<file path="src/rtl/tt_pkg.sv">
`default_nettype none
// ============================================================================
// Module  : tt_pkg
// Brief   : Shared state encoding and sizing constants for the truth-table
//           sweeper.
// Rev     : 1.0 - initial release
// ============================================================================
package tt_pkg;

    localparam int NUM_VEC = 16;
    localparam int IDX_W   = 4;
    localparam int HOLD_W  = 8;

    typedef enum logic [1:0] {
        IDLE   = 2'd0,
        DRIVE  = 2'd1,
        SAMPLE = 2'd2,
        DONE   = 2'd3
    } state_t;

    localparam logic [IDX_W-1:0] c_LAST_IDX = IDX_W'(NUM_VEC - 1);

    // The timer expires at zero, so a hold of N cycles loads N-1.
    function automatic logic [HOLD_W-1:0] hold_load(input int cycles);
        return HOLD_W'(cycles - 1);
    endfunction

endpackage
`default_nettype wire

</file>
<file path="src/rtl/tt_sweep_if.sv">
`default_nettype none
// ============================================================================
// Module  : tt_sweep_if
// Brief   : Control, stimulus/response and result bundle of tt_sweep.
//           err_cnt/pass exist only with TT_SWEEP_CHECK_EN defined.
// Rev     : 1.0 - initial release
// ============================================================================
interface tt_sweep_if;
    import tt_pkg::*;

    logic               start;
    logic               a;
    logic               b;
    logic               c;
    logic               d;
    logic               f_in;
    logic               g_in;
    logic               busy;
    logic               done;
    logic [NUM_VEC-1:0] f_map;
    logic [NUM_VEC-1:0] g_map;
`ifdef TT_SWEEP_CHECK_EN
    logic [4:0]         err_cnt;
    logic               pass;
`endif

    // master = the sweeper, slave = the environment around it
    modport master (
        input  start,
        input  f_in,
        input  g_in,
        output a,
        output b,
        output c,
        output d,
        output busy,
        output done,
        output f_map,
        output g_map
`ifdef TT_SWEEP_CHECK_EN
        ,
        output err_cnt,
        output pass
`endif
    );

    modport slave (
        output start,
        output f_in,
        output g_in,
        input  a,
        input  b,
        input  c,
        input  d,
        input  busy,
        input  done,
        input  f_map,
        input  g_map
`ifdef TT_SWEEP_CHECK_EN
        ,
        input  err_cnt,
        input  pass
`endif
    );

endinterface
`default_nettype wire

</file>
<file path="src/rtl/tt_hold_timer.sv">
`default_nettype none
// ============================================================================
// Module  : tt_hold_timer
// Brief   : Loadable down-counter; o_expired is high while the count is zero.
// Rev     : 1.0 - initial release
// ============================================================================
module tt_hold_timer
    import tt_pkg::*;
(
    input  wire logic              clk,
    input  wire logic              rst,
    input  wire logic              i_load,
    input  wire logic [HOLD_W-1:0] i_load_val,
    output logic                   o_expired
);

    logic [HOLD_W-1:0] r_count;

    always_ff @(posedge clk or posedge rst) begin
        if (rst) begin
            r_count <= '0;
        end else if (i_load) begin
            r_count <= i_load_val;
        end else if (r_count != '0) begin
            r_count <= r_count - 1'b1;
        end
    end

    assign o_expired = (r_count == '0);

endmodule
`default_nettype wire

</file>
<file path="src/rtl/tt_sweep.sv">
`default_nettype none
// ============================================================================
// Module  : tt_sweep
// Brief   : Drives all 16 input vectors into a 4-input block and captures its
//           two responses. Optional golden compare: TT_SWEEP_CHECK_EN.
// Rev     : 1.0 - initial release
// ============================================================================
module tt_sweep
    import tt_pkg::*;
#(
    parameter int                 HOLD_CYCLES = 4,
    parameter logic [NUM_VEC-1:0] EXP_F       = 16'h0000,
    parameter logic [NUM_VEC-1:0] EXP_G       = 16'h0000
)
(
    input  wire logic  clk,
    input  wire logic  rst,
    tt_sweep_if.master bus
);

    localparam logic [HOLD_W-1:0] c_HOLD_LOAD = hold_load(HOLD_CYCLES);

    state_t             r_state;
    state_t             w_state_nxt;
    logic [IDX_W-1:0]   r_idx;
    logic [NUM_VEC-1:0] r_f_map;
    logic [NUM_VEC-1:0] r_g_map;
    logic               w_load;
    logic               w_expired;
    logic               w_accept;
    logic               w_vec_en;

    tt_hold_timer u_hold_timer (
        .clk        (clk),
        .rst        (rst),
        .i_load     (w_load),
        .i_load_val (c_HOLD_LOAD),
        .o_expired  (w_expired)
    );

    assign w_accept = (r_state == IDLE) && bus.start;
    assign w_vec_en = (r_state == DRIVE) || (r_state == SAMPLE);

    always_ff @(posedge clk or posedge rst) begin
        if (rst) begin
            r_state <= IDLE;
        end else begin
            r_state <= w_state_nxt;
        end
    end

    always_comb begin
        w_state_nxt = r_state;
        w_load      = 1'b0;
        case (r_state)
            IDLE: begin
                if (bus.start) begin
                    w_state_nxt = DRIVE;
                    w_load      = 1'b1;
                end
            end
            DRIVE: begin
                if (w_expired) begin
                    w_state_nxt = SAMPLE;
                end
            end
            SAMPLE: begin
                if (r_idx == c_LAST_IDX) begin
                    w_state_nxt = DONE;
                end else begin
                    w_state_nxt = DRIVE;
                    w_load      = 1'b1;
                end
            end
            DONE: begin
                w_state_nxt = IDLE;
            end
            default: begin
                w_state_nxt = IDLE;
            end
        endcase
    end

    // Index stops at the last vector; only a new start rewinds it.
    always_ff @(posedge clk or posedge rst) begin
        if (rst) begin
            r_idx   <= '0;
            r_f_map <= '0;
            r_g_map <= '0;
        end else if (w_accept) begin
            r_idx   <= '0;
            r_f_map <= '0;
            r_g_map <= '0;
        end else if (r_state == SAMPLE) begin
            r_f_map[r_idx] <= bus.f_in;
            r_g_map[r_idx] <= bus.g_in;
            if (r_idx != c_LAST_IDX) begin
                r_idx <= r_idx + 1'b1;
            end
        end
    end

    assign {bus.a, bus.b, bus.c, bus.d} = w_vec_en ? r_idx : '0;
    assign bus.busy  = w_vec_en;
    assign bus.done  = (r_state == DONE);
    assign bus.f_map = r_f_map;
    assign bus.g_map = r_g_map;

`ifdef TT_SWEEP_CHECK_EN
    localparam logic [4:0] c_ERR_MAX = 5'd16;

    logic [4:0] r_err_cnt;
    logic       r_pass;
    logic       w_mismatch;

    assign w_mismatch = (bus.f_in != EXP_F[r_idx]) || (bus.g_in != EXP_G[r_idx]);

    // pass is decided on the last SAMPLE so it is already valid during DONE.
    always_ff @(posedge clk or posedge rst) begin
        if (rst) begin
            r_err_cnt <= '0;
            r_pass    <= 1'b0;
        end else if (w_accept) begin
            r_err_cnt <= '0;
            r_pass    <= 1'b0;
        end else if (r_state == SAMPLE) begin
            if (w_mismatch && (r_err_cnt != c_ERR_MAX)) begin
                r_err_cnt <= r_err_cnt + 1'b1;
            end
            if (r_idx == c_LAST_IDX) begin
                r_pass <= (r_err_cnt == '0) && !w_mismatch;
            end
        end
    end

    assign bus.err_cnt = r_err_cnt;
    assign bus.pass    = r_pass;
`else
    logic w_unused_exp;
    assign w_unused_exp = ^{EXP_F, EXP_G};
`endif

endmodule
`default_nettype wire

</file>
<file path="src/flat_wrapper.sv">
// flat-port wrapper written by rule: the top's interface ports become plain ports
module tt_sweep_flat import tt_pkg::*;
#(
    parameter int                 HOLD_CYCLES = 4,
    parameter logic [NUM_VEC-1:0] EXP_F       = 16'h0000,
    parameter logic [NUM_VEC-1:0] EXP_G       = 16'h0000
)
  (clk, rst, bus_start, bus_f_in, bus_g_in, bus_a, bus_b, bus_c, bus_d, bus_busy, bus_done, bus_f_map, bus_g_map);
  tt_sweep_if bus_i ();
  input  wire logic clk;
  input  wire logic rst;
  input wire logic [$bits(bus_i.start)-1:0] bus_start;
  input wire logic [$bits(bus_i.f_in)-1:0] bus_f_in;
  input wire logic [$bits(bus_i.g_in)-1:0] bus_g_in;
  output wire logic [$bits(bus_i.a)-1:0] bus_a;
  output wire logic [$bits(bus_i.b)-1:0] bus_b;
  output wire logic [$bits(bus_i.c)-1:0] bus_c;
  output wire logic [$bits(bus_i.d)-1:0] bus_d;
  output wire logic [$bits(bus_i.busy)-1:0] bus_busy;
  output wire logic [$bits(bus_i.done)-1:0] bus_done;
  output wire logic [$bits(bus_i.f_map)-1:0] bus_f_map;
  output wire logic [$bits(bus_i.g_map)-1:0] bus_g_map;
  assign bus_i.start = bus_start;
  assign bus_i.f_in = bus_f_in;
  assign bus_i.g_in = bus_g_in;
  assign bus_a = bus_i.a;
  assign bus_b = bus_i.b;
  assign bus_c = bus_i.c;
  assign bus_d = bus_i.d;
  assign bus_busy = bus_i.busy;
  assign bus_done = bus_i.done;
  assign bus_f_map = bus_i.f_map;
  assign bus_g_map = bus_i.g_map;
  tt_sweep #(.HOLD_CYCLES(HOLD_CYCLES), .EXP_F(EXP_F), .EXP_G(EXP_G)) u_core (.clk(clk), .rst(rst), .bus(bus_i));
endmodule
</file>
<file path="config.mk">
export PLATFORM = asap7
export DESIGN_NAME = tt_sweep_flat
export DESIGN_NICKNAME = d
export VERILOG_FILES = /design/src/rtl/tt_pkg.sv /design/src/rtl/tt_sweep_if.sv /design/src/rtl/tt_hold_timer.sv /design/src/rtl/tt_sweep.sv /design/src/flat_wrapper.sv
export SDC_FILE = /design/constraint.sdc
export NUM_CORES = 1
export LEC_CHECK = 0
export BUFFER_PORTS_ARGS = -buffer_cell BUFx3_ASAP7_75t_R
export CAP_MARGIN = 25
export CELL_PAD_IN_SITES_DETAIL_PLACEMENT = 1
export CELL_PAD_IN_SITES_GLOBAL_PLACEMENT = 1
export CORE_MARGIN = 1
export CORE_UTILIZATION = 46
export CORNER = BC
export DETAILED_ROUTE_END_ITERATION = 10
export GPL_ROUTABILITY_DRIVEN = 0
export PLACE_DENSITY = 0.79
export SLEW_MARGIN = 20
export SYNTH_ARGS = -nofsm -noshare
export SYNTH_HDL_FRONTEND = slang
export SYNTH_SLANG_ARGS = --single-unit
</file>
<file path="constraint.sdc">
# times in ps, capacitances in fF
create_clock -name clk -period 200 [get_ports clk]
set_input_delay 40 -clock clk [delete_from_list [all_inputs] [get_ports clk]]
set_output_delay 40 -clock clk [all_outputs]
set_load 1 [all_outputs]
</file>
Yosys cells after proc, flatten, opt, wreduce, memory -nomap -nowiden
Cells that the tools add are included.
{"block": "totals", "ff_bits": 46, "latch_bits": 0, "mem_bits_rw": 0, "romBits": 0, "in_bits": 5, "output_inout_bits": 38, "wordCells": 48, "mem_count": 0}
{"block": "classes", "addsub": 2, "mul": 0, "n_div": 0, "magnitude_cmp": 2, "eq_ne": 7, "shifts": 0, "n_mux": 21, "n_bitwise": 0, "reduce_logical": 11}
{"op": "16-bit two-way mux", "n": 4}
{"op": "16-bit bitwise mux", "n": 2}
{"op": "4-bit two-way mux", "n": 4}
{"op": "8-bit two-way mux", "n": 2}
{"op": "8-bit logical NOT", "n": 1}
{"op": "2-bit one-hot mux with 4 select lines", "n": 1}
{"op": "8-bit nonzero test", "n": 1}
{"op": "8-bit by 1-bit subtractor with 8-bit output, second input constant", "n": 1}
{"op": "2-bit two-way mux", "n": 3}
{"op": "2-bit nonzero test", "n": 3}
{"op": "4-bit by 5-bit < comparator with 1-bit output, second input constant", "n": 1}
{"op": "4-bit by 1-bit adder with 4-bit output, second input constant", "n": 1}
{"op": "1-bit demux with 4-bit select", "n": 1}
{"op": "2-bit equality test, second input constant", "n": 2}
{"op": "4-bit equality test, second input constant", "n": 1}
{"op": "4-bit by 1-bit >= comparator with 1-bit output, second input constant", "n": 1}
{"op": "2-bit != test, second input constant", "n": 2}
{"op": "4-bit != test, second input constant", "n": 1}
{"op": "2-bit AND reduction", "n": 2}
{"op": "1-bit two-way mux", "n": 3}
{"op": "2-bit by 1-bit equality test with 1-bit output, second input constant", "n": 1}
{"op": "1-bit logical AND", "n": 2}
{"op": "2-bit logical NOT", "n": 1}
{"op": "1-bit one-hot mux with 2 select lines", "n": 1}
{"op": "1-bit logical OR", "n": 1}

Logic depth before layout (Yosys ltp)
Gate-level depths: netlist (run 1).
{"block": "logic_depth", "depth_word": 7, "mapped_depth": 6, "ltp_nobuf": 4}

Cells and area by module
A second synthesis (run 1) with hierarchy kept.
{"block": "unflattened", "cells_unflattened": 280, "area_unflattened_um2": 37.675}
{"module": "tt_sweep", "n_inst": 1, "cells_each": 239, "area_each_um2": 30.939, "seq_area_each_um2": 14.405}
{"module": "tt_hold_timer", "n_inst": 1, "cells_each": 41, "area_each_um2": 6.736, "seq_area_each_um2": 3.033}

Worst setup path before layout (run 1)
OpenSTA, ideal clock, no wires.
{"block": "synth_timing", "path_kind": "register to register", "startpoint": "register u_core.u_hold_timer.r_count[1]", "endpoint": "register u_core.u_hold_timer.r_count[6]", "setup_ps": 14.5, "arrival_ps": 148.0, "t_required_ps": 185.5, "setup_slack_ps": 37.4, "path_stages_with_launch": 5, "n_path_buf": 0, "synth_period_minus_slack_ps": 162.6, "cell_sequence": "DFFASRHQNx1 > AND4x2 > AND3x4 > XNOR2x2 > AND2x4"}
{"block": "synth_via", "elab_chain_cells": 3, "word_cells_on_any_way": 5, "cone_classes": "add/sub (1); mux (2); reduce/logical (2)"}
{"item": "start: declaration", "line_no": "tt_hold_timer.sv:17", "source": "logic [HOLD_W-1:0] r_count;"}
{"item": "start signal: assignment", "line_no": "tt_hold_timer.sv:23", "source": "r_count <= i_load_val;"}
{"item": "start signal: assignment", "line_no": "tt_hold_timer.sv:25", "source": "r_count <= r_count - 1'b1;"}
{"item": "8-bit by 1-bit subtractor with 8-bit output", "line_no": "tt_hold_timer.sv:25"}
{"item": "8-bit two-way mux", "line_no": "tt_hold_timer.sv:24", "source": "end else if (r_count != '0) begin"}
{"item": "8-bit two-way mux", "line_no": "tt_hold_timer.sv:22", "source": "end else if (i_load) begin"}
Several ways; a longest one is shown, not always the timed one. The select of a mux whose other input is x is not followed.
A chain may end at the register's enable or synchronous reset.

Final worst setup path (run 1)
{"block": "layout_timing", "startpoint": "register u_core.r_state[1]", "endpoint": "output port bus_c"}
{"block": "layout_via", "elab_chain_cells": 3, "word_cells_on_any_way": 4, "cone_classes": "eq/ne (2); mux (1); reduce/logical (1)"}
{"item": "start: declaration", "line_no": "tt_sweep.sv:23", "source": "state_t r_state;"}
{"item": "start signal: assignment", "line_no": "tt_sweep.sv:48", "source": "r_state <= w_state_nxt;"}
{"item": "2-bit by 1-bit equality test with 1-bit output / 2-bit equality test (equally long branches)", "line_no": "tt_sweep.sv:42", "source": "assign w_vec_en = (r_state == DRIVE) || (r_state == SAMPLE);"}
{"item": "1-bit logical OR *", "line_no": "tt_sweep.sv:42"}
{"item": "4-bit two-way mux *", "line_no": "tt_sweep.sv:103", "source": "assign {bus.a, bus.b, bus.c, bus.d} = w_vec_en ? r_idx : '0;"}
{"item": "end: declaration", "line_no": "flat_wrapper.sv:17", "source": "output wire logic [$bits(bus_i.c)-1:0] bus_c;"}
Every way passes the cells marked *; elsewhere a longest branch is shown, timed or not.

==> out/qor.yml, run 1 <==
place:
  place_ws_ps: 20.5
  io_buffers: 42
  dp_cells: 401
  hpwl_um: 529
yosys:
  netlist_instances: 258
  synthFlopType: "DFFASRHQNx1"
  syn_area_per_cell_um2: 0.144
  yosys.cell_types.count: 33
  ys_ff_latch: 46
  yosysTopAreaCellShare: 0.470
  ys.warnings.count: 1
  synth_top_area_cell: "DFFASRHQNx1"
  synth_common_cells: "46 x DFFASRHQNx1, 42 x INVx1, 25 x AO21x1"
  async_reset_ff_frac: 1.00
  yosysMostFrequentCell: "DFFASRHQNx1"
  seq_area_frac_synth: 0.470
  ys_top_cells_by_area: "DFFASRHQNx1 47%, AO21x1 5.9%, OA211x2 5.7%"
  netlist_area_um2: 37.1
final_layout:
  n_antenna_cell: 0
  drive_gt1_frac: 0.298
  multi_input_area_um2: 15.6
  post-route-util: 0.573
  fill_cells: 593
  nets: 351
  stdcell_count: 410
  syn2layout_area_growth_pct: 19.1
  ff_latch_area_um2: 17.4
critical_path:
  reg2reg_depth: 5
  crit_path_max_fanout: 5
  arrival_ps: 153
  worstPathCellList: "XNOR2x2 > NOR2x1 > BUFx3"
  slowest_delay_ps: 52
  startpoint_type: "flip-flop"
  critical_path.slowest_cell: "DFFASRHQNx1"
  end_kind: "primary output"
  crit_type: "reg2out"
  crit_required_ps: 160
cts:
  holdBufCountCts: 0
  cts_buffer_depth: 2
  clock_latency_ps: 40
  cts_max_level: 2
  cts-root-buf: "BUFx2"
  clkTransAtPathRegs_ps: 29
  cts_made_buffers: 5
  cts_tree: "built"
  numClockSinks: 46
sta:
  hold_viol: 0
  slew_violations: 0
  finalWorstSetupSlack_ps: 7.14
  setup_viol: 0
  fmax_mhz: 5190
  timing.slew.headroom: 0.639
  worst_pin_slew_ps: 116
  finClkSkew_ps: 3.54
  post-route-period-util: 0.964
  rsz0062_at_grt: "yes"
  period_needed_ps: 193
  tns_ps: 0
  whs_ps: 12.5
routing:
  initialDrtViolationCount: 38
  firstDrtPassIters: 3
  vias: 2550
  avgViaCountPerCell: 6.22
  drc: 0
  wl_per_cell_um: 1.72
  antenna_left: 0
  finalWirelength_um: 705
power_and_ir_drop:
  max-vdd-ir-drop_uv: 4950
  powerDensity_mw_per_mm2: 21000
  p_leak_uw: 0.0232
floorplan:
  core_area_um2: 77.0
  boundaryPins: 43
  die_w_um: 11.0
  dieArea_um2: 120
  start_util: 0.482
  chipHeight_um: 11.0
  core.rowCount: 32
min_path:
  hp-class: "in2reg"
  hold_depth: 2
global_route:
  grt_pass1_vias: 2483
  grtUsageTotal: 0.0744
  grt_overflow_total: 0
  grt_max_degree: 47
  grt_pass1_wl_um: 1190
job:
  maxCapViolCount: 0
status:
  run_status: "finished, final reports clean"
## report_power, final
| group | switching, uW | leakage (uW) | internal [uW] |
|---|---|---|---|
| sequential | 60.2 | 0.00471 | 294 |
| clock | 107 | 0.000419 | 59.5 |
| combinational | 211 | 0.0181 | 196 |
## registers in the layout, summed over array words and instances, names as in the netlist
name and cells:
u_core.r_state 2, u_core.u_hold_timer.r_count 8, u_core.bus.f_map 16, u_core.r_idx 4
u_core.bus.g_map 16
## final timing paths
path | start | endpoint | slack (ps)
max reg2reg | u_core.r_idx[3] | u_core.bus.f_map[14] | 14
min in group asynchronous | rst | u_core.bus.f_map[8] | 23
min reg2reg | u_core.u_hold_timer.r_count[7] | u_core.u_hold_timer.r_count[7] | 41
max in group asynchronous | rst | u_core.u_hold_timer.r_count[0] | 143
max | u_core.r_state[1] | bus_c | 7
min | bus_start | u_core.r_state[0] | 12
## worst max-delay path, delay by kind of cell (launching register included)
family,cells,cell delay (ps)
buffers and inverters,1,14
flip-flops,1,52
XOR/XNOR,1,36
AND/OR/NAND/NOR,1,10
## cell families after synthesis
kind of cell,count (synthesis),share of synthesized area
AO/OA/AOI/OAI,60,0.172
XOR/XNOR,2,0.00865
buffers and inverters,60,0.108
flip-flops,46,0.470
other,1,0.00118
AND/OR/NAND/NOR,89,0.240
## layout by cell type, fill, tap and decap left out, types with 2 or more instances in the layout
| cell type | count |
|---|---|
| OA21x2 | 7 |
| AOI21x1 | 5 |
| AO21x1 | 25 |
| TIEHIx1 | 46 |
| XNOR2x2 | 2 |
| AND4x1 | 6 |
| NOR2x1 | 23 |
| NAND2x1 | 20 |
| OR2x2 | 3 |
| INVx1 | 42 |
| NOR3x1 | 2 |
| AND2x2 | 2 |
| AOI211x1 | 2 |
| AND3x1 | 18 |
| OA211x2 | 18 |
| OR5x1 | 2 |
| DFFASRHQNx1 | 46 |
| BUFx3 | 53 |
| AND5x2 | 2 |
| BUFx2 | 5 |
| AND4x2 | 2 |
| OR4x1 | 4 |
## per-stage QoR
step | instance area, um2 | power, uW
final | 44.1 | 927
after global routing | 44.1 | 967
after CTS | 44.3 | 945
after detailed placement | 43.4 | 765
after global placement | 43.4 | 761
after floorplan | 39.0 | 711
## per-layer routing
| metal | vias up | global-route usage | wire (um) |
|---|---|---|---|
| M7 | - | 0 | 0 |
| M6 | 0 | 0 | 0 |
| M5 | 0 | 0.0213 | 24 |
| M4 | 26 | 0.0195 | 51 |
| M3 | 139 | 0.158 | 364 |
| M2 | 1403 | 0.163 | 265 |
| M1 | 982 | - | - |
## repair_timing
action | in CTS | in global routing
setup endpoints to repair | 5 | 6
gates cloned | 0 | 0
setup buffers | 3 | 1
pin swaps | 1 | 1
resized for setup | 2 | 0
## layout make-up
| cell class | count | area share |
|---|---|---|
| tap | 64 | 0.0423 |
| clock inverter | 1 | 0.00165 |
| tie | 46 | 0.0456 |
| sequential | 46 | 0.395 |
| clock buffer | 6 | 0.0122 |
| inverter | 42 | 0.0416 |
| timing repair buffer | 54 | 0.108 |
| multi-input combinational | 151 | 0.353 |
No activity file was read; power rests on OpenSTA's default activity.
==> run 2: changes to the inputs <==
--- a/config.mk
+++ b/config.mk
@@ -9,12 +9,11 @@
 export CAP_MARGIN = 25
 export CELL_PAD_IN_SITES_DETAIL_PLACEMENT = 1
 export CELL_PAD_IN_SITES_GLOBAL_PLACEMENT = 1
-export CORE_MARGIN = 1
+export CORE_MARGIN = 1.5
 export CORE_UTILIZATION = 46
 export CORNER = BC
 export DETAILED_ROUTE_END_ITERATION = 10
-export GPL_ROUTABILITY_DRIVEN = 0
-export PLACE_DENSITY = 0.79
+export PLACE_DENSITY = 0.85
 export SLEW_MARGIN = 20
 export SYNTH_ARGS = -nofsm -noshare
 export SYNTH_HDL_FRONTEND = slang
==> out/qor.yml, run 2 (same netlist as run 1, synthesis figures left out) <==
power_and_ir_drop:
  p_clk_frac: 0.211  # was 0.179
  powerDensity_mw_per_mm2: 22100  # was 21000 mW/mm2
  p_leak_uw: 0.0237  # was 0.0232 uW
  max-vdd-ir-drop_uv: 5110  # was 4950 uV
  combinationalPowerShare: 0.432  # was 0.438
  intPower_uw: 597  # was 549 uW
  seqPwrFrac: 0.357  # was 0.382
  net-switching-power_uw: 391  # was 378 uW
  p_total_uw: 988  # was 927 uW
  power_switching_share: 0.396  # was 0.408
global_route:
  grt_pass1_vias: 2437  # was 2483
  grtUsageTotal: 0.0638  # was 0.0744
  grt_overflow_total: 0  # unchanged
  grt_max_degree: 22  # was 47
  grt_pass1_wl_um: 1220  # was 1190 um
sta:
  period_needed_ps: 195  # was 193 ps
  post-route-period-util: 0.975  # was 0.964
  slew_violations: 0  # unchanged
  timing.slew.headroom: 0.701  # was 0.639
  worst_pin_slew_ps: 95.5  # was 116 ps
  finClkSkew_ps: 4.72  # was 3.54 ps
  tns_ps: 0  # unchanged
  hold_viol: 0  # unchanged
  rsz0062_at_grt: "yes"  # unchanged
  fmax_mhz: 5130  # was 5190 MHz
  whs_ps: 10.4  # was 12.5 ps
  setup_viol: 0  # unchanged
place:
  hpwl_um: 553  # was 529 um
  gp_congestion: 0.516
  io_buffers: 42  # unchanged
  dp_cells: 402  # was 401
floorplan:
  chipHeight_um: 12.0  # was 11.0 um
  start_util: 0.479  # was 0.482
  die_w_um: 12.0  # was 11.0 um
  dieArea_um2: 143  # was 120 um2
  core.rowCount: 32  # unchanged
  boundaryPins: 43  # unchanged
  core_area_um2: 77.4  # was 77.0 um2
cts:
  cts_max_level: 2  # unchanged
  holdBufCountCts: 0  # unchanged
  cts_made_buffers: 5  # unchanged
  cts-root-buf: "BUFx2"  # unchanged
  cts_buffer_depth: 2  # unchanged
  clkTransAtPathRegs_ps: 31  # was 29 ps
  cts_resized: 0  # was 2
  clock_latency_ps: 42  # was 40 ps
  cts_tree: "built"  # unchanged
  numClockSinks: 46  # unchanged
critical_path:
  end_kind: "primary output"  # unchanged
  critical_path.slowest_cell: "DFFASRHQNx1"  # unchanged
  cp_num_cells: 3  # unchanged
  reg2reg_depth: 5  # unchanged
  arrival_ps: 155  # was 153 ps
  path_buf_inv: 1  # unchanged
  slowest_delay_ps: 52  # about the same
  crit_required_ps: 160  # about the same
  startpoint_type: "flip-flop"  # unchanged
  crit_path_max_fanout: 5  # unchanged
  crit_family: "flip-flops"  # unchanged
  crit_type: "reg2out"  # unchanged
  worstPathCellList: "XNOR2x2 > NOR2x1 > BUFx3"  # unchanged
final_layout:
  fill_cells: 595  # was 593
  layout_common_cells: "53 x BUFx3, 46 x DFFASRHQNx1, 46 x TIEHIx1"  # unchanged
  drive_gt1_frac: 0.304  # was 0.298
  syn2layout_area_growth_pct: 20.5  # was 19.1%
  multi_input_area_um2: 15.6  # unchanged
  stdcell_count: 413  # was 410
  nets: 353  # was 351
  n_antenna_cell: 0  # unchanged
  ff_latch_area_um2: 17.4  # unchanged
  final_common_cell: "BUFx3"  # unchanged
routing:
  wl_per_cell_um: 1.78  # was 1.72 um
  avgViaCountPerCell: 6.18  # was 6.22
  vias: 2554  # was 2550
  initialDrtViolationCount: 70  # was 38
  wl_m4_um: 59  # was 51 um
  firstDrtPassIters: 2  # was 3
  finalWirelength_um: 734  # was 705 um
  wl_m2_um: 289  # was 265 um
  antenna_left: 0  # unchanged
  drc: 0  # unchanged
  wl_m3_um: 367  # was 364 um
min_path:
  hold_depth: 2  # unchanged
  hp-class: "in2reg"  # unchanged
job:
  maxCapViolCount: 0  # unchanged
status:
  run_status: "finished, final reports clean"  # unchanged
## run 2: cell count changes in the layout (fill, tap and decap cells not counted), sizes merged
cell	change
BUF	+3
## run 2: power by group through the flow
stage                     sequential [uW]  combinational, uW  clock [uW]
after detailed placement              367                407           0
after global placement                367                401           0
after floorplan                       352                359           0
final                                 353                427         208
after CTS                             352                432         212
after global routing                  357                449         221
## run 2: routing by layer
metal | GRT usage | up-vias | part of all wire
M1 | - | 987 | -
M2 | 0.142 | 1417 | 0.39
M3 | 0.131 | 125 | 0.50
M4 | 0.0208 | 25 | 0.080
M5 | 0.0169 | 0 | 0.025
M6 | 0 | 0 | 0
M7 | 0 | - | 0
## run 2: metrics by stage
step / utilization / cell area, um2 / setup slack [ps]
finish: 0.577 / 44.7 / 4.99
global route: 0.577 / 44.7 / -1.68
CTS: 0.578 / 44.8 / -1.65
detailed placement: 0.563 / 43.6 / 19.3
global placement: 0.563 / 43.6 / 21.8
floorplan: - / 39.0 / 37.4
## run 2: worst paths after layout
kind                            slack, ps                      startpoint                             end
worst max-delay path                    5               u_core.r_state[0]                           bus_b
worst min-delay path                   10                       bus_start               u_core.r_state[0]
worst max register to register          7               u_core.r_state[1]             u_core.bus.g_map[0]
worst min register to register         41  u_core.u_hold_timer.r_count[7]  u_core.u_hold_timer.r_count[7]
max in group asynchronous             128                             rst                 u_core.r_idx[3]
min in group asynchronous              13                             rst             u_core.bus.g_map[5]
## run 2: worst reg2reg max path, stage by stage, from the launching register on
cell         delay (ps)
DFFASRHQNx1          52
BUFx3                19
INVx1                17
AND4x1               52
AND4x1               28
AO21x2               13
## run 2: final cells by class
class,instances,share of cell area
sequential,46,0.390
multi-input combinational,151,0.349
timing repair buffer,56,0.114
tie,46,0.0450
tap,64,0.0418
inverter,42,0.0411
clock buffer,7,0.0173
clock inverter,1,0.00196
## run 2: what timing repair did
item,4_1_cts,5_1_grt
hold endpoints to repair,0,0
setup buffers,4,0
pin swaps,1,3
setup endpoints to repair,5,5
